**config.mk**
```make
export PLATFORM = ihp-sg13g2
export DESIGN_NAME = ecc_131_err_ctrl
export DESIGN_NICKNAME = d
export VERILOG_FILES = /design/src/rtl/ecc_131_err_ctrl.sv
export SDC_FILE = /design/constraint.sdc
export NUM_CORES = 1
export LEC_CHECK = 0
export BUFFER_PORTS_ARGS = -buffer_cell sg13g2_buf_2
export CAP_MARGIN = 20
export CORE_ASPECT_RATIO = 0.6
export CORE_MARGIN = 25
export CORE_UTILIZATION = 57
export CTS_CLUSTER_SIZE = 7
export DETAILED_ROUTE_END_ITERATION = 8
export MAX_ROUTING_LAYER = Metal4
export PLACE_DENSITY = 0.93
export SLEW_MARGIN = 10
export SYNTH_ARGS = -nofsm -noshare
export SYNTH_HDL_FRONTEND = slang
export SYNTH_SLANG_ARGS = --single-unit
```
**constraint.sdc**
```tcl
create_clock -name clk -period 3.22 [get_ports clk]
set_clock_uncertainty 0.15 [all_clocks]
set_input_delay 0.644 -clock clk [delete_from_list [all_inputs] [get_ports clk]]
set_output_delay 0.644 -clock clk [all_outputs]
set_load 0.02 [all_outputs]
```
**src/rtl/ecc_131_err_ctrl.sv**
```systemverilog
// ecc_131_err_ctrl: control, event monitoring and self-test sequencing for a
// 131-bit ECC fault-detect datapath on a FIFO read path.
`default_nettype none

module ecc_131_err_ctrl #(
  parameter int CNT_WIDTH  = 16,
  parameter int TMO_WIDTH  = 12,
  parameter int TMO_CYCLES = 1024
) (
  input  logic                 clk,
  input  logic                 rst,
  input  logic                 cfg_detc_en,
  input  logic                 cfg_bypass,
  input  logic [CNT_WIDTH-1:0] cfg_sbit_thr,
  input  logic                 cfg_clr,
  input  logic                 st_start,
  input  logic                 rd_vld,
  input  logic                 sbit_err,
  input  logic                 dbit_err,
  input  logic                 ecc_fault,
  output logic                 ecc_fault_detc_en,
  output logic                 ecc_bypass,
  output logic                 inj_en,
  output logic                 inj_dbit,
  output logic [CNT_WIDTH-1:0] sbit_cnt,
  output logic [CNT_WIDTH-1:0] dbit_cnt,
  output logic [CNT_WIDTH-1:0] fault_cnt,
  output logic [2:0]           sts_sticky,
  output logic                 irq,
  output logic                 st_busy,
  output logic                 st_done,
  output logic                 st_pass
);

  localparam logic [2:0] S_IDLE   = 3'd0;
  localparam logic [2:0] S_SB_ARM = 3'd1;
  localparam logic [2:0] S_SB_CHK = 3'd2;
  localparam logic [2:0] S_DB_ARM = 3'd3;
  localparam logic [2:0] S_DB_CHK = 3'd4;
  localparam logic [2:0] S_DONE   = 3'd5;

  localparam logic [CNT_WIDTH-1:0] CNT_MAX  = '1;
  localparam logic [TMO_WIDTH-1:0] TMO_LAST = TMO_WIDTH'(TMO_CYCLES - 1);

  logic [2:0]           state_q, state_d;
  logic [TMO_WIDTH-1:0] tmo_q, tmo_d;
  logic                 pass_sb_q, pass_sb_d;
  logic                 pass_db_q, pass_db_d;
  logic                 inj_en_q, inj_en_d;
  logic                 inj_dbit_q, inj_dbit_d;
  logic                 busy_q, busy_d;
  logic                 done_q, done_d;
  logic                 pass_q, pass_d;
  logic                 detc_q, detc_d;
  logic                 byp_q, byp_d;
  logic [CNT_WIDTH-1:0] sbit_cnt_q, sbit_cnt_d;
  logic [CNT_WIDTH-1:0] dbit_cnt_q, dbit_cnt_d;
  logic [CNT_WIDTH-1:0] fault_cnt_q, fault_cnt_d;
  logic [2:0]           sticky_q, sticky_d;
  logic                 irq_q, irq_d;
  logic                 in_test;
  logic                 mon_vld;
  logic                 thr_hit;

  assign in_test = (state_q != S_IDLE);
  assign mon_vld = rd_vld & ~in_test;

  // Self-test sequencer; inj_en is registered so it is asserted for the whole ARM state.
  always_comb begin
    state_d    = state_q;
    tmo_d      = tmo_q;
    pass_sb_d  = pass_sb_q;
    pass_db_d  = pass_db_q;
    inj_en_d   = inj_en_q;
    inj_dbit_d = inj_dbit_q;
    busy_d     = busy_q;
    done_d     = 1'b0;
    pass_d     = pass_q;
    case (state_q)
      S_IDLE: begin
        if (st_start) begin
          state_d    = S_SB_ARM;
          busy_d     = 1'b1;
          pass_d     = 1'b0;
          tmo_d      = '0;
          inj_en_d   = 1'b1;
          inj_dbit_d = 1'b0;
          pass_sb_d  = 1'b0;
          pass_db_d  = 1'b0;
        end
      end
      S_SB_ARM, S_DB_ARM: begin
        if (rd_vld) begin
          state_d  = (state_q == S_SB_ARM) ? S_SB_CHK : S_DB_CHK;
          inj_en_d = 1'b0;
          if (state_q == S_SB_ARM) pass_sb_d = sbit_err & ~dbit_err & ~ecc_fault;
          else                     pass_db_d = dbit_err & ~ecc_fault;
        end else if (tmo_q == TMO_LAST) begin
          state_d    = S_DONE;
          inj_en_d   = 1'b0;
          inj_dbit_d = 1'b0;
          busy_d     = 1'b0;
          done_d     = 1'b1;
          pass_d     = 1'b0;
        end else begin
          tmo_d = tmo_q + TMO_WIDTH'(1);
        end
      end
      S_SB_CHK: begin
        state_d    = S_DB_ARM;
        tmo_d      = '0;
        inj_en_d   = 1'b1;
        inj_dbit_d = 1'b1;
      end
      S_DB_CHK: begin
        state_d    = S_DONE;
        inj_dbit_d = 1'b0;
        busy_d     = 1'b0;
        done_d     = 1'b1;
        pass_d     = pass_sb_q & pass_db_q;
      end
      S_DONE:  state_d = S_IDLE;
      default: state_d = S_IDLE;
    endcase
  end

  always_comb begin
    detc_d = in_test | cfg_detc_en;
    byp_d  = ~in_test & cfg_bypass;
  end

  // irq is judged on the post-update counts so it rises on the same edge as the event.
  always_comb begin
    sbit_cnt_d  = sbit_cnt_q;
    dbit_cnt_d  = dbit_cnt_q;
    fault_cnt_d = fault_cnt_q;
    sticky_d    = sticky_q;
    thr_hit     = 1'b0;
    irq_d       = irq_q;
    if (cfg_clr) begin
      sbit_cnt_d  = '0;
      dbit_cnt_d  = '0;
      fault_cnt_d = '0;
      sticky_d    = '0;
      irq_d       = 1'b0;
    end else begin
      if (mon_vld) begin
        if (sbit_err  && sbit_cnt_q  != CNT_MAX) sbit_cnt_d  = sbit_cnt_q  + CNT_WIDTH'(1);
        if (dbit_err  && dbit_cnt_q  != CNT_MAX) dbit_cnt_d  = dbit_cnt_q  + CNT_WIDTH'(1);
        if (ecc_fault && fault_cnt_q != CNT_MAX) fault_cnt_d = fault_cnt_q + CNT_WIDTH'(1);
        sticky_d = sticky_q | {ecc_fault, dbit_err, sbit_err};
      end
      thr_hit = (cfg_sbit_thr != '0) && (sbit_cnt_d >= cfg_sbit_thr);
      irq_d   = irq_q | sticky_d[2] | sticky_d[1] | thr_hit;
    end
  end

  always_ff @(posedge clk or posedge rst) begin
    if (rst) begin
      state_q     <= S_IDLE;
      tmo_q       <= '0;
      pass_sb_q   <= 1'b0;
      pass_db_q   <= 1'b0;
      inj_en_q    <= 1'b0;
      inj_dbit_q  <= 1'b0;
      busy_q      <= 1'b0;
      done_q      <= 1'b0;
      pass_q      <= 1'b0;
      detc_q      <= 1'b0;
      byp_q       <= 1'b0;
      sbit_cnt_q  <= '0;
      dbit_cnt_q  <= '0;
      fault_cnt_q <= '0;
      sticky_q    <= '0;
      irq_q       <= 1'b0;
    end else begin
      state_q     <= state_d;
      tmo_q       <= tmo_d;
      pass_sb_q   <= pass_sb_d;
      pass_db_q   <= pass_db_d;
      inj_en_q    <= inj_en_d;
      inj_dbit_q  <= inj_dbit_d;
      busy_q      <= busy_d;
      done_q      <= done_d;
      pass_q      <= pass_d;
      detc_q      <= detc_d;
      byp_q       <= byp_d;
      sbit_cnt_q  <= sbit_cnt_d;
      dbit_cnt_q  <= dbit_cnt_d;
      fault_cnt_q <= fault_cnt_d;
      sticky_q    <= sticky_d;
      irq_q       <= irq_d;
    end
  end

  assign ecc_fault_detc_en = detc_q;
  assign ecc_bypass        = byp_q;
  assign inj_en            = inj_en_q;
  assign inj_dbit          = inj_dbit_q;
  assign sbit_cnt          = sbit_cnt_q;
  assign dbit_cnt          = dbit_cnt_q;
  assign fault_cnt         = fault_cnt_q;
  assign sts_sticky        = sticky_q;
  assign irq               = irq_q;
  assign st_busy           = busy_q;
  assign st_done           = done_q;
  assign st_pass           = pass_q;

endmodule

`default_nettype wire

```
==> results of run 1 <==
-- cells in the mapped netlist, types with 4 or more instances --
cell type,count
nand2_1,37
nand3b_1,4
o21ai_1,25
mux2_1,7
dfrbpq_1,76
nand2b_1,13
a21o_1,5
nor2b_1,11
buf_2,8
buf_1,16
a221oi_1,5
or2_1,5
nor4_1,14
nor3_1,16
nor2_1,75
and3_1,5
and2_1,12
inv_1,26
xor2_1,29
a22oi_1,4
nand4_1,24
a21oi_1,26
nand3_1,29
xnor2_1,20
buf_8,5
and4_1,10
-- flip-flops by register name, indices dropped and copies added, names as in the netlist --
name	count
irq	1
dbit_cnt	16
tmo_q	12
st_pass	1
fault_cnt	16
ecc_bypass	1
pass_db_q	1
sbit_cnt	16
ecc_fault_detc_en	1
state_q	3
inj_dbit	1
inj_en	1
sts_sticky	3
pass_sb_q	1
st_done	1
st_busy	1
-- worst reg2reg max path: cells and delay by family, from the launching register on --
family	cells	stage delay (ps)
mux	1	230
simple gates	3	870
compound gates	4	440
flops	1	210
buf+inv	1	150
-- area by class of cell --
| cell class | count | area [um2] |
|---|---|---|
| Fill cell | 655 | 4405 |
| Clock inverter | 4 | 21.77 |
| Clock buffer | 17 | 749.3 |
| Multi-Input combinational cell | 389 | 3943 |
| Sequential cell | 76 | 3723 |
| Inverter | 26 | 141.5 |
| Timing Repair Buffer | 116 | 994.3 |
-- metal layers --
layer | wire [um] | GRT usage, % | part of all wire [%]
Metal3 | 8114 | 13.25 | 47
Metal5 | 0 | - | 0
Metal4 | 509 | 0.07788 | 3.0
Metal2 | 8583 | 19.56 | 50
-- worst paths after layout --
| check | from | endpoint | slack [ps] |
|---|---|---|---|
| max | rd_vld | irq$_DFF_PP0_ | 1020 |
| min | st_busy$_DFFE_PP0P_ | st_busy$_DFFE_PP0P_ | 140 |
| max reg2reg | sbit_cnt[2]$_DFF_PP0_ | irq$_DFF_PP0_ | 1030 |
| min reg2reg | st_busy$_DFFE_PP0P_ | st_busy$_DFFE_PP0P_ | 140 |
| max in group asynchronous | rst | dbit_cnt[0]$_DFFE_PP0P_ | 1700 |
| min in group asynchronous | rst | inj_en$_DFFE_PP0P_ | 570 |
-- power groups by stage --
stage	registers [uW]	clock network, uW	logic (uW)
floorplan	1460	0	257
global placement	1450	0	351
detailed placement	1450	0	366
CTS	1440	1070	369
global route	1450	1110	414
finish	1440	1060	371
-- cell families (layout without fill, tap and decap cells) --
family | after synthesis | after routing | synth area share [%]
AOI/OAI and AO/OA | 66 | 66 | 8.020
xor gates and xnor gates | 49 | 49 | 8.686
buffers and inverters | 58 | 163 | 6.382
DFF | 76 | 76 | 45.47
muxes | 7 | 7 | 1.551
and+or+nand+nor | 267 | 267 | 29.89
-- stage by stage --
step | total power (uW) | std cells | area, um2 | hold slack (ps) | worst slack (ps)
floorplan | 1716 | 523 | 8188 | 119.9 | 897.0
CTS | 2883 | 628 | 9573 | 141.9 | 1066
finish | 2871 | 628 | 9573 | 141.0 | 1018
global route | 2975 | 628 | 9573 | 154.9 | 892.2
global placement | 1800 | 607 | 8802 | 138.9 | 836.9
detailed placement | 1819 | 607 | 8802 | 133.7 | 753.8
==> impl_metrics.tcl, run 1 <==
set metrics [dict create \
    status "complete, but fails checks" \
    violations "max-fanout violations" \
    ys_seq_elements 76 \
    crit_type "primary input to flip-flop" \
    fmax_mhz 454.1 \
    p_switching_uw 594.9 \
    avgViaCountPerCell 6.494 \
    internal-power_uw 2276 \
    dominantRegCellSynth "dfrbpq_1" \
    worst-endpoint-required_ps 3230 \
    crit_chain "buf_2 > nor2b_2 > nand4_1 > nor3_1 > mux2_1 > a21o_1 > a21o_1 > a21o_1 > o21ai_1" \
    grt_max_degree 17 \
    post-route-period-util_pct 68.39 \
    synth.avg_cell_area_um2 15.66 \
    finalSetupTns_ps 0 \
    cts_tree "built" \
    cts_made_buffers 17 \
    antenna_found_initial 0 \
    coreArea_mm2 0.01398 \
    cp.depth 9 \
    worstPathArrival_ps 2210 \
    port_buffers 84 \
    routed_wl_um 17210 \
    cts_max_path_buffers 2 \
    htreeDepth 4 \
    cp_common_cell "a21o_1" \
    powerDensity_mw_per_mm2 299.9 \
    synth_cells 523 \
    rows 24 \
    num_io_pins 85 \
    globalRouteOverflowTotal 0 \
    synth_warnings 1 \
    layout-drive-gt1-share_pct 17.68 \
    nets 652 \
    worst-r2r-cell-count 9 \
    whs_path_depth 2 \
    cts_setup_buffers 0 \
    cap_viol_max_count 0 \
    wl_per_cell_um 27.40 \
    dieArea_mm2 0.02924 \
    synth_top_cell_area_share_pct 45.47 \
    crit_path_end_kind "flip-flop" \
    irDropWorstVdd_v 0.004362 \
    grt_pass1_vias 4189 \
    layout_commonest_cell "buf_2" \
    drv_fanout 1 \
    clk_pin_slew_ps 30 \
    leakagePower_uw 0.3388 \
    tightest_slew_ps 515.6 \
    layout_min_cycle_time_ps 2202 \
    yosys.area.top_type "dfrbpq_1" \
    synthTopCellsByArea "dfrbpq_1 45%, nor2_1 6.6%, xor2_1 5.1%" \
    cp.buffers_inverters 1 \
    p_seq_share_pct 50.2 \
    firstDrtPassIters 4 \
    area_growth_pct 16.91 \
    hpwl_um 13790 \
    chipHeight_um 142.8 \
    finalHoldViolations 0 \
    crit_fanout 7 \
    dr_total_vias 4078 \
    max_stage_delay_ps 350 \
    netlist_area_mm2 0.008188 \
    post-route-drc-count 0 \
    min_path_type "flip-flop to flip-flop" \
    hold_buffers 0 \
    final_cell_mix "84 x buf_2, 76 x dfrbpq_1, 75 x nor2_1" \
    clkPwrFrac_pct 36.9 \
    initial_core_util_pct 58.58 \
    syn_nets 549 \
    ys_types 35 \
    p_comb_share_pct 12.9 \
    postLayoutCoreUtil_pct 68.48 \
    rsz0062_at_grt "no" \
    grt_usage_pct 11.19 \
    cts_resized 0 \
    cp_slowest_cell "nand4_1" \
    yosysSeqAreaShare_pct 45.47 \
    finalSetupViolations 0 \
    fp.dieW_um 204.7 \
    diodes 0 \
    slew_headroom_pct 79.44 \
    critical-path-top-delay-family "simple AND/OR/NAND/NOR gates" \
    clk_latency_ps 290 \
    cp-start-kind "primary input" \
    drt_iter0_drc 349 \
    num_tap_cells 0 \
    slew_viol_final 0 \
    place.gp.congestion 0.6540 \
    swShare_pct 20.72 \
    clock_sink_count 76 \
    grt_pass1_wl_um 27240 \
    ant_nets 0 \
    cts_root_buf "buf_8" \
]
Power figures use the tool's default switching activity.
==> run 2: changes to the inputs <==
--- a/config.mk
+++ b/config.mk
@@ -5,11 +5,12 @@
 export SDC_FILE = /design/constraint.sdc
 export NUM_CORES = 1
 export LEC_CHECK = 0
+export ABC_AREA = 1
 export BUFFER_PORTS_ARGS = -buffer_cell sg13g2_buf_2
 export CAP_MARGIN = 20
 export CORE_ASPECT_RATIO = 0.6
 export CORE_MARGIN = 25
-export CORE_UTILIZATION = 57
+export CORE_UTILIZATION = 56
 export CTS_CLUSTER_SIZE = 7
 export DETAILED_ROUTE_END_ITERATION = 8
 export MAX_ROUTING_LAYER = Metal4
==> constraint.sdc (replaced) <==
create_clock -name clk -period 2.3 [get_ports clk]
set_clock_uncertainty 0.15 [all_clocks]
set_input_delay 0.46 -clock clk [delete_from_list [all_inputs] [get_ports clk]]
set_output_delay 0.46 -clock clk [all_outputs]
set_load 0.02 [all_outputs]
==> impl_metrics.tcl, run 2 <==
set metrics [dict create \
    status "complete, but fails checks" \
    violations "max-fanout violations" \
    internal-power_uw 3183 \
    clkPwrFrac_pct 36.8 \
    synthTopCellsByArea "dfrbpq_1 51%, nor2_1 9.3%, nand2_1 8.2%" \
    slew_viol_final 0 \
    cts_tree "built" \
    cap_viol_max_count 0 \
    drv_fanout 1 \
    yosysSeqAreaShare_pct 51.28 \
    crit_type "flip-flop to flip-flop" \
    instances_no_fill 662 \
    firstDrtPassIters 5 \
    finalHoldViolations 0 \
    ant_nets 0 \
    avgViaCountPerCell 5.950 \
    grt_pass1_wl_um 24600 \
    grt_max_degree 17 \
    worst-endpoint-required_ps 2320 \
    irDropWorstVdd_v 0.007242 \
    clock_sink_count 76 \
    synth_warnings 1 \
    layout_commonest_cell "nor2_1" \
    synthTopCellsByCount "93 x nor2_1, 86 x inv_1, 82 x nand2_1" \
    postLayoutCoreUtil_pct 74.63 \
    cts_made_buffers 17 \
    fp.dieW_um 197.0 \
    wl_per_cell_um 23.71 \
    layout-drive-gt1-share_pct 18.43 \
    yosys.area.top_type "dfrbpq_1" \
    metal3_length_um 7019 \
    num_tap_cells 0 \
    cts_root_buf "buf_8" \
    globalRouteOverflowTotal 0 \
    finalSetupViolations 0 \
    netlist_area_mm2 0.007261 \
    layout_min_cycle_time_ps 2274 \
    highest_layer "Metal4" \
    power.total_uw 3997 \
    ys_seq_elements 76 \
    worstPathArrival_ps 2290 \
    powerDensity_mw_per_mm2 439.9 \
    place.gp.congestion 0.6993 \
    post-route-drc-count 0 \
    min_path_type "flip-flop to flip-flop" \
    p_comb_share_pct 12.7 \
    clk_latency_ps 290 \
    dpl.cell_count 634 \
    rsz0062_at_grt "yes" \
    slew_headroom_pct 88.71 \
    diodes 0 \
    dr_wl_metal4_um 567 \
    cts_max_path_buffers 2 \
    tightest_slew_ps 283.0 \
    antenna_found_initial 0 \
    coreArea_mm2 0.01217 \
    rows 22 \
    port_buffers 84 \
    crit_fanout 3 \
    leakagePower_uw 0.2588 \
    fmax_mhz 439.7 \
    hpwl_um 12540 \
    dieArea_mm2 0.02723 \
    p_switching_uw 814.3 \
    grt_usage_pct 10.67 \
    htreeDepth 4 \
    synth_top_cell_area_share_pct 51.28 \
    wl_metal2_um 8108 \
    chipHeight_um 138.2 \
    synth.most_common_cell "nor2_1" \
    nets 686 \
    clk_pin_slew_ps 30 \
    num_io_pins 85 \
    dominantRegCellSynth "dfrbpq_1" \
    drt_iter0_drc 395 \
    synth_cells 514 \
    final_cell_mix "92 x nor2_1, 89 x inv_1, 85 x buf_2" \
    routed_wl_um 15700 \
    swShare_pct 20.37 \
    hold_buffers 0 \
    initial_core_util_pct 59.64 \
    area_growth_pct 25.14 \
    ys_types 29 \
    p_seq_share_pct 50.5 \
    synth.avg_cell_area_um2 14.13 \
    grt_pass1_vias 3845 \
    cp-start-kind "flip-flop" \
    dr_total_vias 3939 \
    syn_nets 540 \
    post-route-period-util_pct 98.87 \
    crit_path_end_kind "flip-flop" \
]
## run 2: cell type report
type                            count  area, um2
Fill cell                         514       3088
Timing Repair Buffer              135       1134
Multi-Input combinational cell    344       2987
Clock buffer                       17      749.3
Sequential cell                    76       3725
Inverter                           86      469.9
Clock inverter                      4      21.77
## run 2: per-layer routing
layer	up-vias	global-route usage, %
Metal5	-	-
Metal4	0	0.06443
Metal3	142	12.33
Metal2	1796	19.15
Metal1	2001	-
## run 2: repair_timing
action / in CTS / in global routing
setup endpoints to repair: 0 / 8
resized for setup: 0 / 6
setup buffers: 0 / 7
endpoints found under the hold margin: 0 / 0
## run 2: power by group through the flow
stage          clock network, uW  logic (uW)  registers, uW
2_1_floorplan                  0         329           2060
3_3_place_gp                   0         476           2030
3_5_place_dp                   0         487           2030
4_1_cts                     1480         504           2020
5_1_grt                     1530         576           2030
6_report                    1470         509           2020
## run 2: critical path: stages (launching register included)
cell	delay, ps
dfrbpq_2	180
nor2_2	90
nand2_2	80
nor2_2	70
nand2_2	80
nor3_2	120
nand2_2	70
nor2_2	60
nand3_1	110
nor2_2	90
nand3_1	110
nor2_2	70
nand2_2	80
nor3_2	130
nand3_1	180
xor2_1	160
a22oi_1	100
nand2_1	70
nand2_1	50
nand2_2	50
a21oi_2	50
## run 2: logic make-up (layout without fill, tap and decap cells)
kind of cell              Yosys count  in the layout  share of synthesized area (%)
and+or+nand+nor                   287            287                          32.61
DFF                                76             76                          51.28
buffers and inverters              94            242                          7.996
muxes                               1              1                         0.2499
xor gates and xnor gates            6              6                          1.199
AOI/OAI and AO/OA                  50             50                          6.669
## run 2: final timing paths
path                                        start                    end  slack (ps)  cells past startpoint
setup reg to reg           state_q[0]$_DFFE_PP0P_          irq$_DFF_PP0_          30                     20
max in group asynchronous                     rst   ecc_bypass$_DFF_PP0_        1160                      5
min in group asynchronous                     rst  tmo_q[11]$_DFFE_PP0P_         400                      3
setup / recovery           state_q[0]$_DFFE_PP0P_          irq$_DFF_PP0_          30                     20
hold / removal              pass_db_q$_DFFE_PP0P_  pass_db_q$_DFFE_PP0P_         140                      2
hold reg to reg             pass_db_q$_DFFE_PP0P_  pass_db_q$_DFFE_PP0P_         140                      2
## run 2: stage by stage
step / setup WS, ps / hold slack (ps) / cell area, um2 / setup TNS (ps)
after floorplan: 59.49 / 111.8 / 7261 / 0
after global placement: -15.33 / 123.5 / 8232 / -15.33
after detailed placement: -127.3 / 137.0 / 8232 / -127.3
after CTS: 20.48 / 145.7 / 9003 / 0
after global routing: -145.0 / 155.3 / 9087 / -191.1
final: 25.94 / 144.9 / 9087 / 0
